===== src/rtl/vga_pkg.sv =====
// ============================================================================
//  Module      : vga_pkg
//  Description : Shared VGA geometry constants and plot-arbiter state encoding.
//  Revision    : 1.0
// ============================================================================
`default_nettype none

package vga_pkg;

    localparam int X_W      = 8;
    localparam int Y_W      = 7;
    localparam int C_W      = 3;
    localparam int SCREEN_W = 160;
    localparam int SCREEN_H = 120;

    typedef enum logic [1:0] {
        IDLE    = 2'b00,
        RUN     = 2'b10,
        RELEASE = 2'b11
    } arb_state_t;

endpackage

`default_nettype wire


===== src/rtl/rr_picker.sv =====
// ============================================================================
//  Module      : rr_picker
//  Description : Round-robin selector; first set request after 'last', wrapping.
//  Revision    : 1.0
// ============================================================================
`default_nettype none

module rr_picker #(
    parameter int NREQ  = 2,
    parameter int IDX_W = 1
) (
    input  logic [NREQ-1:0]  req,
    input  logic [IDX_W-1:0] last,
    output logic             valid,
    output logic [IDX_W-1:0] idx
);

    // One spare bit so last + offset never overflows before the wrap.
    logic [IDX_W:0] w_sum;

    // Scan offsets high to low so the nearest requester after 'last' wins.
    always_comb begin
        valid = 1'b0;
        idx   = '0;
        w_sum = '0;
        for (int i = NREQ; i >= 1; i--) begin
            w_sum = {1'b0, last} + (IDX_W+1)'(i);
            if (w_sum >= (IDX_W+1)'(NREQ)) begin
                w_sum = w_sum - (IDX_W+1)'(NREQ);
            end
            if (req[w_sum[IDX_W-1:0]]) begin
                valid = 1'b1;
                idx   = w_sum[IDX_W-1:0];
            end
        end
    end

endmodule

`default_nettype wire


===== src/rtl/vga_plot_arbiter.sv =====
// ============================================================================
//  Module      : vga_plot_arbiter
//  Description : Round-robin owner of the VGA plot port for start/done engines.
//  Revision    : 1.0
// ============================================================================
`default_nettype none

module vga_plot_arbiter
    import vga_pkg::arb_state_t, vga_pkg::IDLE, vga_pkg::RUN, vga_pkg::RELEASE;
#(
    parameter int NREQ = 2,
    parameter int X_W  = vga_pkg::X_W,
    parameter int Y_W  = vga_pkg::Y_W,
    parameter int C_W  = vga_pkg::C_W
) (
    input  logic                clk,
    input  logic                rst,
    input  logic [NREQ-1:0]     req,
    output logic [NREQ-1:0]     ack,
    output logic [NREQ-1:0]     grant,
    output logic                busy,
    output logic [NREQ-1:0]     eng_start,
    input  logic [NREQ-1:0]     eng_done,
    input  logic [NREQ*X_W-1:0] eng_x,
    input  logic [NREQ*Y_W-1:0] eng_y,
    input  logic [NREQ*C_W-1:0] eng_colour,
    input  logic [NREQ-1:0]     eng_plot,
    output logic [X_W-1:0]      vga_x,
    output logic [Y_W-1:0]      vga_y,
    output logic [C_W-1:0]      vga_colour,
    output logic                vga_plot
);

    localparam int IDX_W = $clog2(NREQ);

    arb_state_t       r_state, w_state_nxt;
    logic [NREQ-1:0]  r_grant, w_grant_nxt;
    logic [NREQ-1:0]  r_ack,   w_ack_nxt;
    logic [IDX_W-1:0] r_last,  w_last_nxt;
    logic [IDX_W-1:0] r_sel,   w_sel_nxt;
    logic             w_pick_valid;
    logic [IDX_W-1:0] w_pick_idx;
    logic             w_run;

    rr_picker #(
        .NREQ  (NREQ),
        .IDX_W (IDX_W)
    ) u_picker (
        .req   (req),
        .last  (r_last),
        .valid (w_pick_valid),
        .idx   (w_pick_idx)
    );

    always_ff @(posedge clk or posedge rst) begin
        if (rst) begin
            r_state <= IDLE;
            r_grant <= '0;
            r_ack   <= '0;
            r_last  <= IDX_W'(NREQ - 1);
            r_sel   <= '0;
        end else begin
            r_state <= w_state_nxt;
            r_grant <= w_grant_nxt;
            r_ack   <= w_ack_nxt;
            r_last  <= w_last_nxt;
            r_sel   <= w_sel_nxt;
        end
    end

    // Only the owner's done is ever looked at, so stray dones cannot end a job.
    always_comb begin
        w_state_nxt = r_state;
        w_grant_nxt = r_grant;
        w_ack_nxt   = '0;
        w_last_nxt  = r_last;
        w_sel_nxt   = r_sel;
        case (r_state)
            IDLE: begin
                if (w_pick_valid) begin
                    w_state_nxt = RUN;
                    w_grant_nxt = NREQ'(1) << w_pick_idx;
                    w_last_nxt  = w_pick_idx;
                    w_sel_nxt   = w_pick_idx;
                end
            end
            RUN: begin
                if (eng_done[r_sel]) begin
                    w_state_nxt = RELEASE;
                    w_ack_nxt   = r_grant;
                end
            end
            RELEASE: begin
                if (!eng_done[r_sel]) begin
                    w_state_nxt = IDLE;
                    w_grant_nxt = '0;
                    w_sel_nxt   = '0;
                end
            end
            default: begin
                w_state_nxt = IDLE;
                w_grant_nxt = '0;
                w_sel_nxt   = '0;
            end
        endcase
    end

    assign w_run     = (r_state == RUN);
    assign grant     = r_grant;
    assign ack       = r_ack;
    assign busy      = (r_state != IDLE);
    assign eng_start = w_run ? r_grant : '0;

    // Owner's pixel stream passes straight through; everything is zero otherwise.
    always_comb begin
        vga_x      = '0;
        vga_y      = '0;
        vga_colour = '0;
        vga_plot   = 1'b0;
        if (w_run) begin
            vga_x      = eng_x[r_sel*X_W +: X_W];
            vga_y      = eng_y[r_sel*Y_W +: Y_W];
            vga_colour = eng_colour[r_sel*C_W +: C_W];
            vga_plot   = eng_plot[r_sel];
        end
    end

endmodule

`default_nettype wire


===== config.mk =====
export PLATFORM = asap7
export DESIGN_NAME = vga_plot_arbiter
export DESIGN_NICKNAME = d
export VERILOG_FILES = /design/src/rtl/vga_pkg.sv /design/src/rtl/rr_picker.sv /design/src/rtl/vga_plot_arbiter.sv
export SDC_FILE = /design/constraint.sdc
export NUM_CORES = 1
export LEC_CHECK = 0
export BUFFER_PORTS_ARGS = -buffer_cell BUFx2_ASAP7_75t_R
export CAP_MARGIN = 20
export CORE_UTILIZATION = 38
export CORNER = TC
export CTS_BUF_LIST = BUFx4_ASAP7_75t_R
export DETAILED_ROUTE_END_ITERATION = 6
export PLACE_DENSITY = 0.79
export RECOVER_POWER = 100
export SYNTH_ARGS = -nofsm -noshare
export SYNTH_HDL_FRONTEND = slang
export SYNTH_SLANG_ARGS = --single-unit

===== constraint.sdc =====
# times in ps, capacitances in fF
create_clock -name clk -period 200 [get_ports clk]
set_clock_uncertainty 5 [all_clocks]
set_input_delay 30 -clock clk [delete_from_list [all_inputs] [get_ports clk]]
set_output_delay 30 -clock clk [all_outputs]
set_load 2 [all_outputs]

==> results of run 1 <==
-- layout make-up --
cell class / instances / area share [%]
well taps: 38 / 5.617
multi-input cells: 79 / 36.81
flip-flops and latches: 8 / 15.37
inverters: 10 / 2.365
tie cells: 8 / 1.774
clock buffers: 3 / 1.552
repair buffers: 83 / 36.51
-- layer usage --
layer | vias to the layer above | wire, um
M2 | 608 | 118
M4 | 38 | 29
M7 | - | 0
M3 | 95 | 151
M1 | 496 | -
M6 | 0 | 0
M5 | 0 | 26
-- timing repair --
item / 4_1_cts / 5_1_grt
hold endpoints to repair: 7 / 0
endpoints found under the setup margin: 26 / 29
hold buffers: 1 / 0
gates resized for setup: 17 / 19
setup buffers: 1 / 3
-- cells in the mapped netlist (all sizes together) --
master     instances
TIEHI              1
NOR2               1
AOI22              1
AO21              22
OR3                1
BUF                6
OAI21              5
INV               10
DFFASRHQN          8
OA21               1
AND3               4
AND2              44
-- cells by family (layout without fill, tap and decap cells) --
family / after synthesis / after routing / share of synthesized area, %
and+or+nand+nor: 50 / 50 / 39.59
other: 1 / 8 / 0.3856
AOI/OAI and AO/OA: 29 / 29 / 24.42
DFF: 8 / 8 / 26.74
buffers and inverters: 16 / 96 / 8.869
-- worst max-delay path: stages (launching register included) --
cell and delay, ps:
DFFASRHQNx1 69, BUFx3 32, AND2x2 23, AO21x1 21
AND2x2 20, BUFx6f 17
-- sequential cells by signal, indices dropped and copies added (netlist names) --
name     count
ack          2
grant        2
r_state      2
r_last       1
r_sel        1
-- power groups by stage --
| stage | registers (uW) | clock network [uW] | logic (uW) |
|---|---|---|---|
| 2_1_floorplan | 81.6 | 0 | 281 |
| 3_3_place_gp | 83.4 | 0 | 385 |
| 3_5_place_dp | 83.9 | 0 | 390 |
| 4_1_cts | 83.1 | 42.6 | 420 |
| 5_1_grt | 85.2 | 44.6 | 478 |
| 6_report | 83.5 | 42.1 | 458 |
-- stage by stage --
step           setup WS [ps]  instances
2_1_floorplan         -2.937        111
3_3_place_gp          -12.28        222
3_5_place_dp          -14.94        222
4_1_cts               -65.72        227
5_1_grt               -71.82        229
6_report              -65.42        229
-- worst min-delay path by stage --
stage,cells after the start,to,slack (ps),start
3_5_place_dp,2,r_sel,42,rst
2_1_floorplan,1,ack[0],21,rst
4_1_cts,3,grant[1],11,rst
6_report,3,grant[1],10,rst
3_3_place_gp,2,r_sel,42,rst
5_1_grt,3,r_sel,11,rst
==> impl_metrics.yaml, run 1 <==
setup_path:
  cp.required_ps: 165
  endpoint_kind: "output pin"
  worstReg2RegStart: "r_sel"
  crit_end: "vga_colour[2]"
  rr_worst_depth: 5
  ff2ff_setup_slack_ps: -9
  crit_fanout: 9
  critPathLaunchType: "flop"
  path_class: "reg -> out"
  critPathLaunch: "r_sel"
  worstPathArrival_ps: 230
  reg2reg_to: "r_state[1]"
final_layout:
  area_delta_synth_final_pct: 73.91
  seq_area_um2: 3.033
  multi_input_comb_area_um2: 7.261
  final_cell_area_um2: 19.73
  antenna_cells: 0
  fin_nets: 237
  fin_util_pct: 71.21
  mostFrequentLayoutCell: "BUFx2"
  n_fill_cell: 172
  final_cell_mix: "BUFx2, AND2x2, BUFx3, AO21x1, BUFx6f"
  layout-drive-gt1-share_pct: 69.63
placed_design:
  port_buffers: 69
  hpwl_um: 275.1
  routabilityCongestion: 0.4733
  placed_cell_area_um2: 18.12
cts:
  clk_pin_slew_ps: 13
  cts_max_level: 1
  numClockSinks: 8
  cts_made_buffers: 3
  clk_path_buf_depth: 2
  insertion_delay_ps: 46
  cts-root-buf: "BUFx4"
  cts_tree: "built"
logic_synthesis:
  ys_warn_count: 1
  synth_area_per_cell_um2: 0.1091
  yosys-top-cells-area: "AND2x2, DFFASRHQNx1, AO21x1"
  yosysTopAreaCell: "AND2x2"
  yosysUniqueCellTypes: 17
  ys_ff_latch: 8
  syn_inst: 104
  synth_top_area_share_pct: 32.39
  ys_seq_area_share_pct: 26.74
  mappedNetlistArea_um2: 11.34
drt:
  detail-route-antenna-nets: 0
  routed_via_density: 5.402
  wl_per_cell_um: 1.424
  dr.pass1.iters: 2
  drc: 0
  drt_iter0_drc: 21
  routed_wl_um: 326
  routed-via-count: 1237
floorplan:
  coreArea_um2: 27.70
  fp.dieW_um: 7.463
  start_util_pct: 40.95
  num_io_pins: 70
  die_y_um: 7.463
  die_area_um2: 55.70
  rows: 19
grt:
  grt-ovfl-total: 0
  grt_usage_pct: 7.167
  grt_start_max_net_pins: 20
  grt_pass1_vias: 1212
  gr-usage-m4_pct: 2.391
  grt.busiest_layer: "M2"
  grt_first_pass_wirelength_um: 531
  gr-usage-m2_pct: 15.59
  use_m3_pct: 13.21
sta:
  setup_tns_ps: -1304
  relSlewSlack_pct: 78.20
  timing.final.ws_setup_ps: -65.42
  whs_ps: 10.04
  tightest_slew_ps: 69.75
  rsz0062_at_grt: "true"
  slew_violations: 0
  hold_viol: 0
  finalSetupViolCount: 29
  period_share_pct: 132.7
  max_freq_mhz: 3768
  min_period_ps: 265.4
flow_run:
  cap_violations: 0
pwr:
  powerDensity_mw_per_mm2: 29580
  seq_power_share_pct: 14.3
  clock_power_share_pct: 7.2
  intPower_uw: 367.0
  switching_share_pct: 37.09
  p_comb_share_pct: 78.5
  switchingPower_uw: 216.4
  leakage_uw: 0.01834
  total_power_uw: 583.4
  ir_worst_vdd_v: 0.01325
status:
  violations: "negative setup slack"
  outcome: "complete, but fails checks"
hold_path:
  min-delay-path-class: "in -> async"
Note: power is estimated with default switching activity, not from simulation.
==> run 2: changes to the inputs <==
- PLACE_DENSITY: 0.79 -> 0.78
- SYNTH_HIERARCHICAL: not set -> 1
- SYNTH_MINIMUM_KEEP_SIZE: not set -> 0
==> run 2 against run 1 <==
Compared with the run above: the flow still finishes with violations (negative setup slack); first-iteration DRC count is 33% lower; clock power hardly changed; die area is 1.5% higher; synthesized cell count stayed put; sequential share of layout area is 0.31 points lower; cell area is 2.1% higher; utilization is 2.8 points lower; critical path type unchanged; fmax is 0.71% lower; critical path depth stayed put; register-to-register slack hardly changed.
==> impl_metrics.yaml, run 2 <==
final_layout:
  area_delta_synth_final_pct: 73.92
  final_cell_mix: "BUFx2, AND2x2, BUFx3, AO21x1"
  fin_util_pct: 68.37
  mostFrequentLayoutCell: "BUFx2"
  fin_nets: 235
  layout-drive-gt1-share_pct: 72.49
  antenna_cells: 0
  final_cells: 229
sta:
  relSlewSlack_pct: 78.15
  timing.final.ws_setup_ps: -67.33
  hold_viol: 0
  setup_tns_ps: -1316
  slew_violations: 0
  min_period_ps: 267.3
  rsz0062_at_grt: "true"
  tightest_slew_ps: 69.93
  finalSetupViolCount: 25
  period_share_pct: 133.7
  max_freq_mhz: 3741
grt:
  grt_start_max_net_pins: 20
  grt_first_pass_wirelength_um: 502
  grt_pass1_vias: 1176
  grt_usage_pct: 6.861
  grt-ovfl-total: 0
setup_path:
  worstReg2RegStart: "r_sel"
  cp.required_ps: 165
  crit_fanout: 10
  critPathLaunchType: "flop"
  endpoint_kind: "output pin"
  worstPathArrival_ps: 232
  path_class: "reg -> out"
  critPathLaunch: "r_sel"
cts:
  clk_pin_slew_ps: 13
  cts-root-buf: "BUFx4"
  clk_path_buf_depth: 2
  cts_max_level: 1
  cts_tree: "built"
  cts_made_buffers: 3
  numClockSinks: 8
  insertion_delay_ps: 46
pwr:
  clock_power_share_pct: 8.0
  seq_power_share_pct: 13.9
  switchingPower_uw: 198.7
  leakage_uw: 0.01859
  p_comb_share_pct: 78.1
  powerDensity_mw_per_mm2: 26370
  switching_share_pct: 37.43
  ir_worst_vdd_v: 0.01282
  intPower_uw: 332.3
floorplan:
  num_io_pins: 70
  start_util_pct: 39.31
  coreArea_um2: 29.45
  die_y_um: 7.519
  die_area_um2: 56.54
  fp.dieW_um: 7.519
  rows: 20
drt:
  routed_via_density: 5.170
  wl_per_cell_um: 1.362
  drc: 0
  routed-via-count: 1184
  routed_wl_um: 312
  dr_wl_m4_um: 42
  drt_iter0_drc: 14
  wl_m3_um: 140
  routedLengthm2_um: 98
  detail-route-antenna-nets: 0
  dr.pass1.iters: 2
placed_design:
  hpwl_um: 275.6
  placed_cells: 223
  dp_slack_ps: -22.10
  port_buffers: 69
  routabilityCongestion: 0.4976
logic_synthesis:
  ys_warn_count: 33
  yosysMostFrequentCell: "AND2x2"
  yosys-top-cells-area: "AND2x2, DFFASRHQNx1, AO21x1"
  mappedNetlistArea_um2: 11.58
  ys.flop_type: "DFFASRHQNx1"
  synth_area_per_cell_um2: 0.1113
  syn_inst: 104
  synthTopCellsByCount: "AND2x2, AO21x1, DFFASRHQNx1, INVx1, NAND2x1"
  yosysTopAreaCell: "AND2x2"
  ys_ff_latch: 8
  yosysUniqueCellTypes: 21
  ys_seq_area_share_pct: 26.20
  synth_top_area_share_pct: 30.98
  ys_async_sr_fraction_pct: 100.0
status:
  outcome: "complete, but fails checks"
  violations: "negative setup slack"
flow_run:
  cap_violations: 0
hold_path:
  min-delay-path-class: "in -> async"
-- run 2: stage by stage --
| stage | hold slack, ps | instance area (um2) | power, uW |
|---|---|---|---|
| finish | 9.480 | 20.14 | 531.1 |
| global placement | 41.67 | 18.56 | 432.9 |
| floorplan | 21.18 | 12.19 | 337.6 |
| global route | 10.61 | 20.14 | 551.1 |
| detailed placement | 42.05 | 18.56 | 437.1 |
| CTS | 9.761 | 19.71 | 521.7 |
-- run 2: layout make-up --
| class | count | area, um2 |
|---|---|---|
| multi-input cells | 79 | 7.829 |
| fillers | 156 | 9.317 |
| repair buffers | 81 | 6.896 |
| tie cells | 8 | 0.3499 |
| well taps | 40 | 1.166 |
| clock buffers | 3 | 0.3062 |
| flip-flops and latches | 8 | 3.033 |
| inverters | 10 | 0.5540 |
-- run 2: logic make-up (layout without fill, tap and decap cells) --
| kind of cell | count (synthesis) | after routing | share of synthesized area, % |
|---|---|---|---|
| AOI/OAI and AO/OA | 28 | 28 | 23.93 |
| DFF | 8 | 8 | 26.20 |
| buffers and inverters | 16 | 94 | 9.950 |
| other | 1 | 8 | 0.3778 |
| and+or+nand+nor | 51 | 51 | 39.55 |
-- run 2: final timing paths --
| path | end | slack (ps) | cells after the start |
|---|---|---|---|
| max | vga_x[4] | -67 | 5 |
| max in group asynchronous | r_last | 141 | 3 |
| max reg2reg | r_state[1] | -9 | 5 |
| min reg2reg | grant[0] | 52 | 1 |
| min in group clk | r_sel | 16 | 3 |
| min | ack[0] | 9 | 3 |
-- run 2: layer usage --
metal  share of wire [%]  track usage, %  vias up
M7                     0               0        -
M6                     0               0        0
M5                   9.9           4.185        0
M4                    13           2.444       38
M3                    45           13.33       88
M2                    31           13.78      566
M1                     -               -      492
-- run 2: power groups by stage --
stage | Sequential, uW | Combinational, uW | Clock [uW]
6_report | 73.7 | 415 | 42.4
4_1_cts | 73.9 | 405 | 42.4
5_1_grt | 75.0 | 431 | 44.9
3_5_place_dp | 74.4 | 363 | 0
3_3_place_gp | 74.1 | 359 | 0
2_1_floorplan | 78.0 | 260 | 0
-- run 2: worst max-delay path, stage by stage, from the launching register on --
cell and delay [ps]:
DFFASRHQNx1 71, INVx1 24, BUFx3 30, AO21x1 21, AND2x2 20, BUFx2 20
-- run 2: timing repair --
action                     4_1_cts  5_1_grt
hold endpoints to repair         7        0
setup endpoints to repair       27       28
hold buffers                     1        0
pin swaps                        3        1
setup buffers                    3        1
resized for setup               26        9
==> run 3: changes to the inputs <==
- ABC_AREA: not set -> 1
- CORE_UTILIZATION: 38 -> 37
- PLACE_DENSITY: 0.78 -> 0.79
==> run 3 against run 2 <==
Compared with the run above: the run still ends with negative setup slack unresolved; utilization increased by 5.0 points; worst hold slack got worse by 0.089 ps; die area is 6.0% lower; wire length rose by 12%; worst setup slack improved by 11 ps; cell area shrank 2.0%; highest routed layer unchanged.
==> impl_metrics.yaml, run 3 <==
sta:
  slew_violations: 0
  period_share_pct: 128.0
  finalSetupViolCount: 26
  hold_viol: 0
  min_period_ps: 256.0
  max_freq_mhz: 3907
  rsz0062_at_grt: "true"
  timing.final.ws_setup_ps: -55.98
  relSlewSlack_pct: 78.27
  tightest_slew_ps: 69.55
final_layout:
  final_cells: 215
  multi_input_comb_area_um2: 6.780
  mostFrequentLayoutCell: "BUFx2"
  fin_util_pct: 73.41
  seq_area_um2: 3.033
  final_cell_area_um2: 19.73
  layout-drive-gt1-share_pct: 78.53
  n_fill_cell: 146
  final_cell_mix: "BUFx2, OA21x2, BUFx3, BUFx6f"
  area_delta_synth_final_pct: 90.56
  antenna_cells: 0
  fin_nets: 223
floorplan:
  die_y_um: 7.289
  rows: 19
  start_util_pct: 38.52
  fp.dieW_um: 7.289
  num_io_pins: 70
  coreArea_um2: 26.87
  die_area_um2: 53.13
logic_synthesis:
  ys_warn_count: 33
  yosysMostFrequentCell: "OA21x2"
  syn_inst: 86
  yosys-top-cells-area: "OA21x2, DFFASRHQNx1, OAI21x1"
  mappedNetlistArea_um2: 10.35
  synth_top_area_share_pct: 38.45
  synth_area_per_cell_um2: 0.1204
  yosysTopAreaCell: "OA21x2"
  ys_seq_area_share_pct: 29.30
  ys_async_sr_fraction_pct: 100.0
  synthTopCellsByCount: "OA21x2, INVx1, DFFASRHQNx1, NAND2x1, OAI21x1"
  yosysUniqueCellTypes: 21
  ys.flop_type: "DFFASRHQNx1"
  ys_ff_latch: 8
drt:
  wl_per_cell_um: 1.623
  drt_iter0_drc: 12
  routedLengthm2_um: 112
  dr_wl_m4_um: 48
  drc: 0
  wl_m3_um: 162
  routed-via-count: 1183
  detail-route-antenna-nets: 0
  routed_wl_um: 349
  routed_via_density: 5.502
  dr.pass1.iters: 2
placed_design:
  dp_slack_ps: -20.67
  placed_cells: 202
  routabilityCongestion: 0.4900
  placed_cell_area_um2: 17.01
  port_buffers: 69
  hpwl_um: 263.8
grt:
  grt_start_max_net_pins: 22
  grt_usage_pct: 7.796
  grt-ovfl-total: 0
  grt_first_pass_wirelength_um: 527
  grt_pass1_vias: 1163
setup_path:
  worst-path-buf-inv: 2
  path_delay_family: "flip-flops"
  crit_fanout: 5
  path_class: "reg -> out"
  cp.required_ps: 165
  endpoint_kind: "output pin"
  rr_worst_depth: 8
  critPathLaunchType: "flop"
  slowest_delay_ps: 71
  worstPathArrival_ps: 221
  path_cells: "INVx4 -> NOR2x2 -> OA21x2 -> OA21x2 -> BUFx3"
  crit_cells: 5
  critPathSlowestCell: "DFFASRHQNx1"
  crit_top_cell: "OA21x2"
  ff2ff_setup_slack_ps: -17
cts:
  cts-root-buf: "BUFx4"
  cts_tree: "built"
  clk_pin_slew_ps: 13
  numClockSinks: 8
  cts_max_level: 1
  insertion_delay_ps: 46
  clk_path_buf_depth: 2
  cts_made_buffers: 3
pwr:
  leakage_uw: 0.01855
  ir_worst_vdd_v: 0.01471
  powerDensity_mw_per_mm2: 32160
flow_run:
  cap_violations: 0
status:
  violations: "negative setup slack"
  outcome: "complete, but fails checks"
hold_path:
  min-delay-path-class: "in -> async"
run 3: cell count changes after synthesis, moves of 2 or more:
cell     before  now
AO22x1        2    0
AOI21x1       1    3
OAI21x1       2    4
AND2x4        2    0
AO21x1       19    1
AND2x2       41    3
BUFx2         3    1
OA21x2        1   39
run 3: kinds of logic after synthesis:
kind of cell           after synthesis  synth area share [%]
AO/OA/AOI/OAI                       47                 47.18
buffers and inverters               16                 10.14
flip-flops                           8                 29.30
other                                1                0.4225
AND/OR/NAND/NOR                     14                 12.96
run 3: final cells by class:
cell class / count / area share (%)
Sequential cell: 8 / 15.37
Inverter: 11 / 3.030
Tie cell: 8 / 1.774
Clock buffer: 3 / 1.552
Tap cell: 38 / 5.617
Multi-Input combinational cell: 64 / 34.37
Timing Repair Buffer: 83 / 38.29
run 3: report_power, final:
part	total [uW]	internal [uW]	switching [uW]
clock network	42.0	26.8	15.3
logic	519	306	213
registers	73.7	62.0	11.6
run 3: metrics by stage:
stage	hold WS, ps	TNS (ps)	power, uW
floorplan	21.18	-263.0	365.2
global placement	41.64	-340.3	465.9
detailed placement	41.95	-402.0	472.5
CTS	9.581	-1206	599.3
global route	11.02	-1353	654.4
finish	9.391	-1226	634.4
run 3: final timing paths:
check | start | to
max reg2reg | r_state[1] | r_sel
min | rst | r_state[1]
max in group asynchronous | rst | r_last
min in group clk | req[0] | grant[1]
min reg2reg | grant[1] | grant[1]
max | r_state[0] | vga_x[0]
run 3: metal layers:
metal  part of all wire (%)  global-route usage (%)
M2                       32                   15.49
M6                        0                       0
M5                      7.4                   4.319
M4                       14                   3.087
M3                       46                   15.47
M7                        0                       0
run 3: repair_timing:
item | CTS | global route
setup endpoints to repair | 24 | 26
endpoints found under the hold margin | 7 | 0
gates cloned | 3 | 0
setup buffers | 3 | 3
hold buffers | 1 | 0
pin swaps | 5 | 3
gates resized for setup | 38 | 9
run 3: worst min-delay path: stages:
cell,delay (ps)
BUFx2,15
BUFx2,17
INVx1,29
